**src/rtl/ace_rd_arbiter.sv**
```systemverilog
// Two-port ACE read arbiter (IFU = port 0, LSU = port 1) with a registered AR slot
// and an owner FIFO that steers in-order R bursts back. Option: ACE_RD_ARB_LSU_PRIO_EN.
module ace_rd_arbiter #(
    parameter int ADDR_WIDTH      = 32,
    parameter int DATA_WIDTH      = 128,
    parameter int MAX_OUTSTANDING = 4
) (
    input  logic                              clk,
    input  logic                              rst,
    input  logic                              s0_ar_valid,
    output logic                              s0_ar_ready,
    input  logic [ADDR_WIDTH-1:0]             s0_ar_addr,
    input  logic [7:0]                        s0_ar_len,
    output logic                              s0_r_valid,
    input  logic                              s0_r_ready,
    output logic [DATA_WIDTH-1:0]             s0_r_data,
    output logic [1:0]                        s0_r_resp,
    output logic                              s0_r_last,
    input  logic                              s1_ar_valid,
    output logic                              s1_ar_ready,
    input  logic [ADDR_WIDTH-1:0]             s1_ar_addr,
    input  logic [7:0]                        s1_ar_len,
    output logic                              s1_r_valid,
    input  logic                              s1_r_ready,
    output logic [DATA_WIDTH-1:0]             s1_r_data,
    output logic [1:0]                        s1_r_resp,
    output logic                              s1_r_last,
    output logic                              m_ar_valid,
    input  logic                              m_ar_ready,
    output logic [ADDR_WIDTH-1:0]             m_ar_addr,
    output logic [7:0]                        m_ar_len,
    input  logic                              m_r_valid,
    output logic                              m_r_ready,
    input  logic [DATA_WIDTH-1:0]             m_r_data,
    input  logic [1:0]                        m_r_resp,
    input  logic                              m_r_last,
    output logic [$clog2(MAX_OUTSTANDING):0]  outstanding,
    output logic                              err_orphan
);
    localparam int PTR_W = $clog2(MAX_OUTSTANDING);
    localparam int CNT_W = PTR_W + 1;
    localparam logic [CNT_W-1:0] DEPTH = CNT_W'(MAX_OUTSTANDING);

    typedef enum logic {AR_EMPTY, AR_FULL} ar_state_t;

    ar_state_t             r_ar_state;
    logic [ADDR_WIDTH-1:0] r_ar_addr;
    logic [7:0]            r_ar_len;
    logic                  r_owner [MAX_OUTSTANDING];
    logic [PTR_W-1:0]      r_wr_ptr;
    logic [PTR_W-1:0]      r_rd_ptr;
    logic [CNT_W-1:0]      r_count;
    logic                  r_err_orphan;

    logic w_fifo_empty;
    logic w_head;
    logic w_pop;
    logic w_full_after_pop;
    logic w_can_load;
    logic w_pick1;
    logic w_grant;

    assign w_fifo_empty = (r_count == '0);
    assign w_head       = r_owner[r_rd_ptr];

    // R path: the FIFO head owns the current burst; an empty FIFO refuses every beat.
    assign m_r_ready  = !w_fifo_empty && (w_head ? s1_r_ready : s0_r_ready);
    assign s0_r_valid = m_r_valid && !w_fifo_empty && !w_head;
    assign s1_r_valid = m_r_valid && !w_fifo_empty &&  w_head;
    assign s0_r_data  = m_r_data;
    assign s0_r_resp  = m_r_resp;
    assign s0_r_last  = m_r_last;
    assign s1_r_data  = m_r_data;
    assign s1_r_resp  = m_r_resp;
    assign s1_r_last  = m_r_last;

    assign w_pop            = m_r_valid && m_r_ready && m_r_last;
    assign w_full_after_pop = (r_count == DEPTH) && !w_pop;

    assign m_ar_valid = (r_ar_state == AR_FULL);
    assign m_ar_addr  = r_ar_addr;
    assign m_ar_len   = r_ar_len;

    // NOTE: rst gates the grant so no handshake is offered while reset is held,
    // even if a requester already drives valid.
    assign w_can_load = rst && ((r_ar_state == AR_EMPTY) || (m_ar_valid && m_ar_ready))
                        && !w_full_after_pop;

`ifdef ACE_RD_ARB_LSU_PRIO_EN
    assign w_pick1 = s1_ar_valid;
`else
    logic r_rr_ptr;
    assign w_pick1 = s1_ar_valid && (!s0_ar_valid || r_rr_ptr);

    always_ff @(posedge clk or negedge rst) begin
        if (!rst)         r_rr_ptr <= 1'b0;
        else if (w_grant) r_rr_ptr <= !w_pick1;
    end
`endif

    assign s0_ar_ready = w_can_load && s0_ar_valid && !w_pick1;
    assign s1_ar_ready = w_can_load && w_pick1;
    assign w_grant     = w_can_load && (s0_ar_valid || s1_ar_valid);

    always_ff @(posedge clk or negedge rst) begin
        if (!rst) begin
            r_ar_state <= AR_EMPTY;
            r_ar_addr  <= '0;
            r_ar_len   <= '0;
        end else if (w_grant) begin
            r_ar_state <= AR_FULL;
            r_ar_addr  <= w_pick1 ? s1_ar_addr : s0_ar_addr;
            r_ar_len   <= w_pick1 ? s1_ar_len  : s0_ar_len;
        end else if (m_ar_valid && m_ar_ready) begin
            r_ar_state <= AR_EMPTY;
        end
    end

    // NOTE: the owner storage has no reset; the reset pointers and count make any
    // stale entry unreachable, and the empty check masks the head read.
    always_ff @(posedge clk) begin
        if (w_grant) r_owner[r_wr_ptr] <= w_pick1;
    end

    always_ff @(posedge clk or negedge rst) begin
        if (!rst) begin
            r_wr_ptr     <= '0;
            r_rd_ptr     <= '0;
            r_count      <= '0;
            r_err_orphan <= 1'b0;
        end else begin
            if (w_grant) r_wr_ptr <= r_wr_ptr + PTR_W'(1);
            if (w_pop)   r_rd_ptr <= r_rd_ptr + PTR_W'(1);
            case ({w_grant, w_pop})
                2'b10:   r_count <= r_count + CNT_W'(1);
                2'b01:   r_count <= r_count - CNT_W'(1);
                default: ;
            endcase
            if (m_r_valid && w_fifo_empty) r_err_orphan <= 1'b1;
        end
    end

    assign outstanding = r_count;
    assign err_orphan  = r_err_orphan;

endmodule

```
**config.mk**
```make
export PLATFORM = ihp-sg13g2
export DESIGN_NAME = ace_rd_arbiter
export DESIGN_NICKNAME = d
export VERILOG_FILES = /design/src/rtl/ace_rd_arbiter.sv
export SDC_FILE = /design/constraint.sdc
export NUM_CORES = 1
export LEC_CHECK = 0
export BUFFER_PORTS_ARGS = -buffer_cell sg13g2_buf_1
export CORE_AREA = 18 18 166 169
export DETAILED_ROUTE_END_ITERATION = 10
export DIE_AREA = 0 0 184 187
export PLACE_DENSITY = 0.76
export SLEW_MARGIN = 0
export SYNTH_ARGS = -nofsm -noshare
export SYNTH_HDL_FRONTEND = slang
export SYNTH_SLANG_ARGS = --single-unit
```
**constraint.sdc**
```tcl
create_clock -name clk -period 1.75 [get_ports clk]
set_input_delay 0.175 -clock clk [delete_from_list [all_inputs] [get_ports clk]]
set_output_delay 0.175 -clock clk [all_outputs]
set_load 0.01 [all_outputs]
```
## Word level (Yosys, flattened, before mapping)

Memories as Yosys holds them, arrays and structs flattened.
Cells that the tools add are included.

| cells by class | value |
|---|---|
| $add $sub $neg | 4 |
| eq/ne operators | 3 |
| mux-type cells | 8 |
| bitwise logic cells | 1 |
| reduce and logical (&&, ||, !) cells | 28 |

Operator list:

| operator | number |
|---|---|
| 32-bit 2-to-1 mux | 1 |
| 1-bit logical AND | 16 |
| 8-bit 2-to-1 mux | 1 |
| 1-bit logical NOT | 6 |
| 3-bit one-hot mux with 2 select lines | 1 |
| 1-bit 2-to-1 mux | 5 |
| 2-bit by 1-bit adder with 2-bit output (second input constant) | 2 |
| 2-bit nonzero test | 2 |
| 3-bit by 1-bit adder with 3-bit output (second input constant) | 1 |
| 3-bit == test (second input constant) | 1 |
| 3-bit logical NOT | 1 |
| 1-bit logical OR | 3 |
| 3-bit by 1-bit subtractor with 3-bit output (second input constant) | 1 |
| 2-bit by 1-bit == test with 1-bit output (second input constant) | 1 |
| 2-bit == test (second input constant) | 1 |
| 1-bit inverter | 1 |

| word-level totals | value |
|---|---|
| bits in registers | 50 |
| RAM bits | 4 |
| output and inout port bits | 312 |
| logic and storage cells | 53 |
| memories | 1 |

Memory list:

| memory | words | bits a word | read ports | clocked after Yosys merged registers in | wr ports | RTL line | text |
|---|---|---|---|---|---|---|---|
| r_owner | 4 | 1 | 1 | 0 | 1 | 49 | `logic r_owner [MAX_OUTSTANDING];` |

## Depth between registers and ports, before layout

Gate-level depths: netlist of the first run.

| depth | value |
|---|---|
| depth in word-level cells | 12 |
| gate-level depth with buffers | 6 |
| gate-level depth less buffers | 5 |

## Worst setup path after synthesis of the first run

No wires, ideal clock.

| timing path | value |
|---|---|
| path type | register to register |
| from | register r_rd_ptr[0] |
| to | register r_ar_addr[0] (netlist: m_ar_addr[0]) |
| arrival time | 1257 ps |
| data required time | 1628 ps |
| slack | 371 ps |
| stages on the path, launching flop included | 7 |
| period minus slack after synthesis | 1379 ps |
| path through | dfrbpq_1 -> mux4_1 -> mux2_2 -> a21oi_2 -> nor2_2 -> buf_8 -> mux2_1 |

| on the way | value |
|---|---|
| word-level cells in the longest chain between the ends | 10 |

Ends and longest elaborated chain:

| element | RTL line | text |
|---|---|---|
| from (decl) | 51 | `logic [PTR_W-1:0] r_rd_ptr;` |
| from (signal assigned) | 133 | `if (w_pop) r_rd_ptr <= r_rd_ptr + PTR_W'(1);` |
| memory 4 x 1 bit | n/a |  |
| 1-bit 2-to-1 mux | 67 | `assign m_r_ready = !w_fifo_empty && (w_head ? s1_r_ready : s0_r_ready);` |
| 1-bit logical AND | 67 |  |
| 1-bit logical AND (2 in series) | 77 | `assign w_pop = m_r_valid && m_r_ready && m_r_last;` |
| 1-bit logical NOT | 78 | `assign w_full_after_pop = (r_count == DEPTH) && !w_pop;` |
| 1-bit logical AND | 78 |  |
| 1-bit logical NOT | 87 | `&& !w_full_after_pop;` |
| 1-bit logical AND | 87 |  |
| 1-bit logical AND | 103 | `assign w_grant = w_can_load && (s0_ar_valid \|\| s1_ar_valid);` |
| to (signal assigned) | 112 | `r_ar_addr <= w_pick1 ? s1_ar_addr : s0_ar_addr;` |
| to (decl) | 47 | `logic [ADDR_WIDTH-1:0] r_ar_addr;` |

Every way passes these cells.
A chain may end at the register's enable or synchronous reset.

## Worst setup path in the final report of the first run

| timing path | value |
|---|---|
| from | register r_rd_ptr[0] |
| to | register r_ar_addr[9] (netlist: m_ar_addr[9]) |

The elaborated chain is that of the path after synthesis.

==> results of run 1 <==
final timing paths:
kind,start,depth (start not counted),slack [ns],endpoint
setup reg to reg,r_rd_ptr[0],6,0.20,m_ar_addr[9]
max in group asynchronous,rst,4,0.76,m_ar_addr[13]
min in group asynchronous,rst,1,0.26,m_ar_valid
hold reg to reg,err_orphan,1,0.28,err_orphan
hold / removal,m_r_valid,2,0.23,err_orphan
setup / recovery,r_rd_ptr[0],6,0.20,m_ar_addr[9]
critical path: stages, from the launching register on:
cell and delay [ns]:
dfrbpq_1 0.22, mux4_1 0.30, mux2_2 0.19, a21oi_2 0.11, nor2_2 0.22, buf_2 0.21
mux2_1 0.19
registers in the layout, summed over array words and instances (netlist names):
| register | cells |
|---|---|
| err_orphan | 1 |
| r_owner | 4 |
| outstanding | 3 |
| m_ar_valid | 1 |
| r_wr_ptr | 2 |
| r_rd_ptr | 2 |
| m_ar_addr | 32 |
| m_ar_len | 8 |
| r_rr_ptr | 1 |
kinds of logic after synthesis:
group	Yosys count	synth area share [%]
buffers and inverters	276	30.1
AND/OR/NAND/NOR	36	4.87
XOR/XNOR	6	1.27
multiplexers	87	23.4
other	1	0.106
AO/OA/AOI/OAI	11	1.64
flip-flops	54	38.6
layout make-up:
cell class | count | share of cell area, %
clock buffers | 9 | 3.37
clock inverters | 2 | 0.173
inverters | 4 | 0.345
multi-input cells | 140 | 33.9
flip-flops and latches | 54 | 42.0
tie cells | 4 | 0.460
repair buffers | 164 | 19.8
Yosys cell counts, drive strengths merged:
cell type / number
buf: 272
mux2: 86
dfrbpq: 54
nand2: 6
nor2: 6
xnor2: 6
a21oi: 5
and2: 4
inv: 4
nor3: 4
nor4: 4
nor2b: 3
o21ai: 3
a22oi: 2
nand2b: 2
or2: 2
a21o: 1
and3: 1
and4: 1
mux4: 1
nand3: 1
nand3b: 1
or4: 1
tiehi: 1
power by group:
part | total, mW | switching [mW] | internal (mW)
clock | 0.672 | 0.289 | 0.382
sequential | 2.47 | 0.173 | 2.30
combinational | 1.16 | 0.536 | 0.628
cell usage in the layout (no fill, tap or decap), types with 5 or more instances in the layout:
cell / Yosys / final
buf_2: 0 / 6
buf_8: 4 / 11
mux2_1: 83 / 83
nor2_1: 5 / 5
inv_1: 4 / 6
xnor2_1: 6 / 6
buf_1: 268 / 154
dfrbpq_1: 54 / 54
nand2_1: 6 / 6
per-stage QoR:
stage	worst slack (ns)	cell area, µm²	std cells	util (%)
floorplan	0.371	6870	474	-
global placement	0.245	6080	366	28.0
detailed placement	0.173	6080	366	28.0
CTS	0.176	6310	377	29.0
global route	0.0794	6310	377	29.0
finish	0.198	6310	377	29.0
routing by layer:
metal	track usage, %	share of wire [%]	wire [µm]
Metal5	0.205	0.80	139
Metal3	10.2	44	7690
Metal4	2.84	9.1	1590
Metal2	13.2	46	8010
==> results.json, run 1 <==
{
  "grt_max_degree": 9,
  "fin_hold_ws_ns": 0.230,
  "leakage_nw": 1000,
  "routed_wirelength_um": 17400,
  "first_iter_violations": 126,
  "antenna_found_initial": 0,
  "drive_above_1_share_pct": 6.37,
  "area_growth_pct": -7.97,
  "cts_inserted_buffers": 9,
  "grt_first_pass_wirelength_um": 23700,
  "tap_cells": 0,
  "period_share_pct": 88.7,
  "hpwlAfterDp_um": 14700,
  "post_cts_resized": 0,
  "synth_top_area_cell": "dfrbpq_1",
  "pin_count": 531,
  "p_total_mw": 4.31,
  "start_kind": "flop",
  "root_buffer": "buf_8",
  "die_area_um2": 34400,
  "layout.nets": 596,
  "synth.avg_cell_area_um2": 14.5,
  "grt.total_usage_pct": 6.45,
  "synth_area_um2": 6850,
  "grt-ovfl-total": 0,
  "routabilityCongestion": 0.466,
  "fillerInstances": 1427,
  "outcome": "finished clean",
  "worstPathMaxFanout": 8,
  "crit_type": "flop to flop",
  "yosysWarningCount": 1,
  "setup_violations": 0,
  "yosysSeqAreaShare_pct": 38.6,
  "antenna_cells": 0,
  "drc": 0,
  "period_minus_slack_ns": 1.55,
  "worst_clock_skew_ns": 0.00272,
  "regArea_um2": 2650,
  "hold_viol_final": 0,
  "clock.fmax_mhz": 644,
  "start_util_pct": 31.5,
  "die_w_um": 184,
  "multi_input_comb_area_um2": 2140,
  "core_area_um2": 21700,
  "grt_setup_unrepaired": "no",
  "ir_worst_vdd_v": 0.00831,
  "clk_path_buf_depth": 2,
  "detail_route.first_pass.iterations": 6,
  "hold_path.class": "primary input to flop",
  "numClockSinks": 54,
  "ant_nets": 0,
  "crit_path_end_kind": "flop",
  "ys_ff_latch": 54,
  "maxCapViolCount": 0,
  "p_per_area_nw_per_um2": 684,
  "port_buffers": 140,
  "critPathRequiredTime_ns": 1.80,
  "num_rows": 39,
  "relSlewSlack_pct": 87.9,
  "dieHeight_um": 187,
  "tns_ns": 0,
  "insertion_delay_ns": 0.17,
  "postCtsSetupRepairBufs": 0,
  "drv_fanout": 0,
  "yosysUniqueCellTypes": 28,
  "worstMarginPinSlew_ns": 0.303,
  "cts_tree": "done",
  "clk_pin_slew_ns": 0.03,
  "hold_buffers": 0,
  "postSynthCellCount": 471,
  "synth_area_leaders": "dfrbpq_1 39%, buf_1 28%, mux2_1 22%",
  "slew_violations": 0,
  "grt_pass1_vias": 2678,
  "synth_top_area_share_pct": 38.6,
  "worstPathArrival_ns": 1.61,
  "vias": 2454,
  "h-tree-depth": 3,
  "wire_per_inst_um": 46.2,
  "viasPerCell": 6.51
}
No activity file was read; power rests on OpenSTA's default activity.
==> run 2, diff against run 1 <==
- GPL_TIMING_DRIVEN: unset -> 0
==> results.json, run 2 (synthesized netlist as in run 1, its figures left out) <==
{
  "hold_viol_final": 0,
  "die_w_um": 184,
  "period_minus_slack_ns": 1.64,
  "detail_route.first_pass.iterations": 4,
  "grt.total_usage_pct": 10.2,
  "worstPathArrival_ns": 1.69,
  "start_util_pct": 31.5,
  "wl_metal4_um": 888,
  "worst_clock_skew_ns": 0.00329,
  "h-tree-depth": 3,
  "relSlewSlack_pct": 90.0,
  "grt_setup_unrepaired": "no",
  "crit_path_end_kind": "flop",
  "route.metal3.wl_um": 12700,
  "num_rows": 39,
  "insertion_delay_ns": 0.17,
  "fin_hold_ws_ns": 0.225,
  "clk_pin_slew_ns": 0.03,
  "worstMarginPinSlew_ns": 0.250,
  "dieHeight_um": 187,
  "port_buffers": 400,
  "ir_worst_vdd_v": 0.00541,
  "hpwlAfterDp_um": 25900,
  "setup_violations": 0,
  "drv_fanout": 0,
  "largest_reg_flops": 32,
  "clk_path_buf_depth": 2,
  "antenna_found_initial": 0,
  "slew_violations": 0,
  "mostFrequentLayoutCell": "buf_1",
  "cts_inserted_buffers": 9,
  "drc": 0,
  "viasPerCell": 4.63,
  "numClockSinks": 54,
  "tap_cells": 0,
  "outcome": "finished clean",
  "grt_first_pass_wirelength_um": 37500,
  "pin_count": 531,
  "first_iter_violations": 206,
  "crit_type": "flop to flop",
  "worstPathMaxFanout": 8,
  "routabilityCongestion": 0.772,
  "period_share_pct": 94.0,
  "root_buffer": "buf_8",
  "p_per_area_nw_per_um2": 464,
  "grt_max_degree": 9,
  "p_total_mw": 4.74,
  "grt_pass1_vias": 4231,
  "wl_metal2_um": 13900,
  "grt-ovfl-total": 0,
  "vias": 4209,
  "layout.nets": 1129,
  "area_growth_pct": 49.1,
  "fin_util_pct": 47.0,
  "mostFrequentLayoutCells": "686 x buf_1, 83 x mux2_1, 54 x dfrbpq_1",
  "maxCapViolCount": 0,
  "cts_tree": "done",
  "ant_nets": 0,
  "critPathRequiredTime_ns": 1.80,
  "leakage_nw": 781,
  "hold_path.class": "primary input to async pin",
  "die_area_um2": 34400,
  "clock.fmax_mhz": 608,
  "core_area_um2": 21700,
  "start_kind": "flop",
  "routed_wirelength_um": 27800,
  "drive_above_1_share_pct": 2.86,
  "hold_buffers": 0,
  "wire_per_inst_um": 30.6,
  "antenna_cells": 0
}
## run 2: changes by cell type in the layout (fill, tap and decap cells not counted), sizes merged
cell,previous run,this run
buf,173,706
## run 2: final timing paths
path | from | to | slack (ns) | depth (start not counted)
setup / recovery | r_rd_ptr[0] | m_ar_len[5] | 0.11 | 9
hold / removal | rst | m_ar_len[6] | 0.23 | 1
setup reg to reg | r_rd_ptr[0] | m_ar_len[5] | 0.11 | 9
hold reg to reg | err_orphan | err_orphan | 0.28 | 1
max in group asynchronous | rst | m_ar_addr[21] | 0.86 | 4
min in group clk | m_r_valid | err_orphan | 0.23 | 2
## run 2: report_power, final
group	switching [mW]	internal [mW]
combinational	0.759	0.836
clock	0.289	0.382
sequential	0.167	2.30
total	1.21	3.52
## run 2: stage by stage
step	instances	TNS [ns]	instance area, µm²	worst slack [ns]
after detailed placement	895	-5.22	9930	-0.172
after CTS	907	0	10200	0.0241
after floorplan	474	0	6870	0.371
after global routing	910	0	10200	0.00670
after global placement	874	-28.24	9780	-0.604
final	910	0	10200	0.105
## run 2: timing repair
action,CTS,global route
endpoints found under the setup margin,32,34
setup buffers,1,3
pin swaps,1,0
gates resized for setup,4,3
cloned,0,0
## run 2: layout make-up
| class | count | area (µm²) |
|---|---|---|
| sequential | 54 | 2650 |
| multi-input combinational | 140 | 2140 |
| buffer | 272 | 2040 |
| timing repair buffer | 425 | 3110 |
| fill | 1304 | 11500 |
| inverter | 4 | 21.8 |
| clock inverter | 2 | 10.9 |
| tie | 4 | 29.0 |
| clock buffer | 9 | 212 |
## run 2: routing by layer
layer | share of wire (%) | GRT usage, %
Metal5 | 1.2 | 0.481
Metal4 | 3.2 | 0.812
Metal2 | 50 | 23.9
Metal3 | 46 | 16.6
## run 2: worst max-delay path, stage by stage, from the launching register on
cell,delay (ns)
dfrbpq_1,0.22
mux4_1,0.30
mux2_2,0.19
a21oi_2,0.09
buf_2,0.14
nor2_2,0.07
buf_8,0.10
buf_8,0.07
buf_2,0.14
mux2_1,0.20
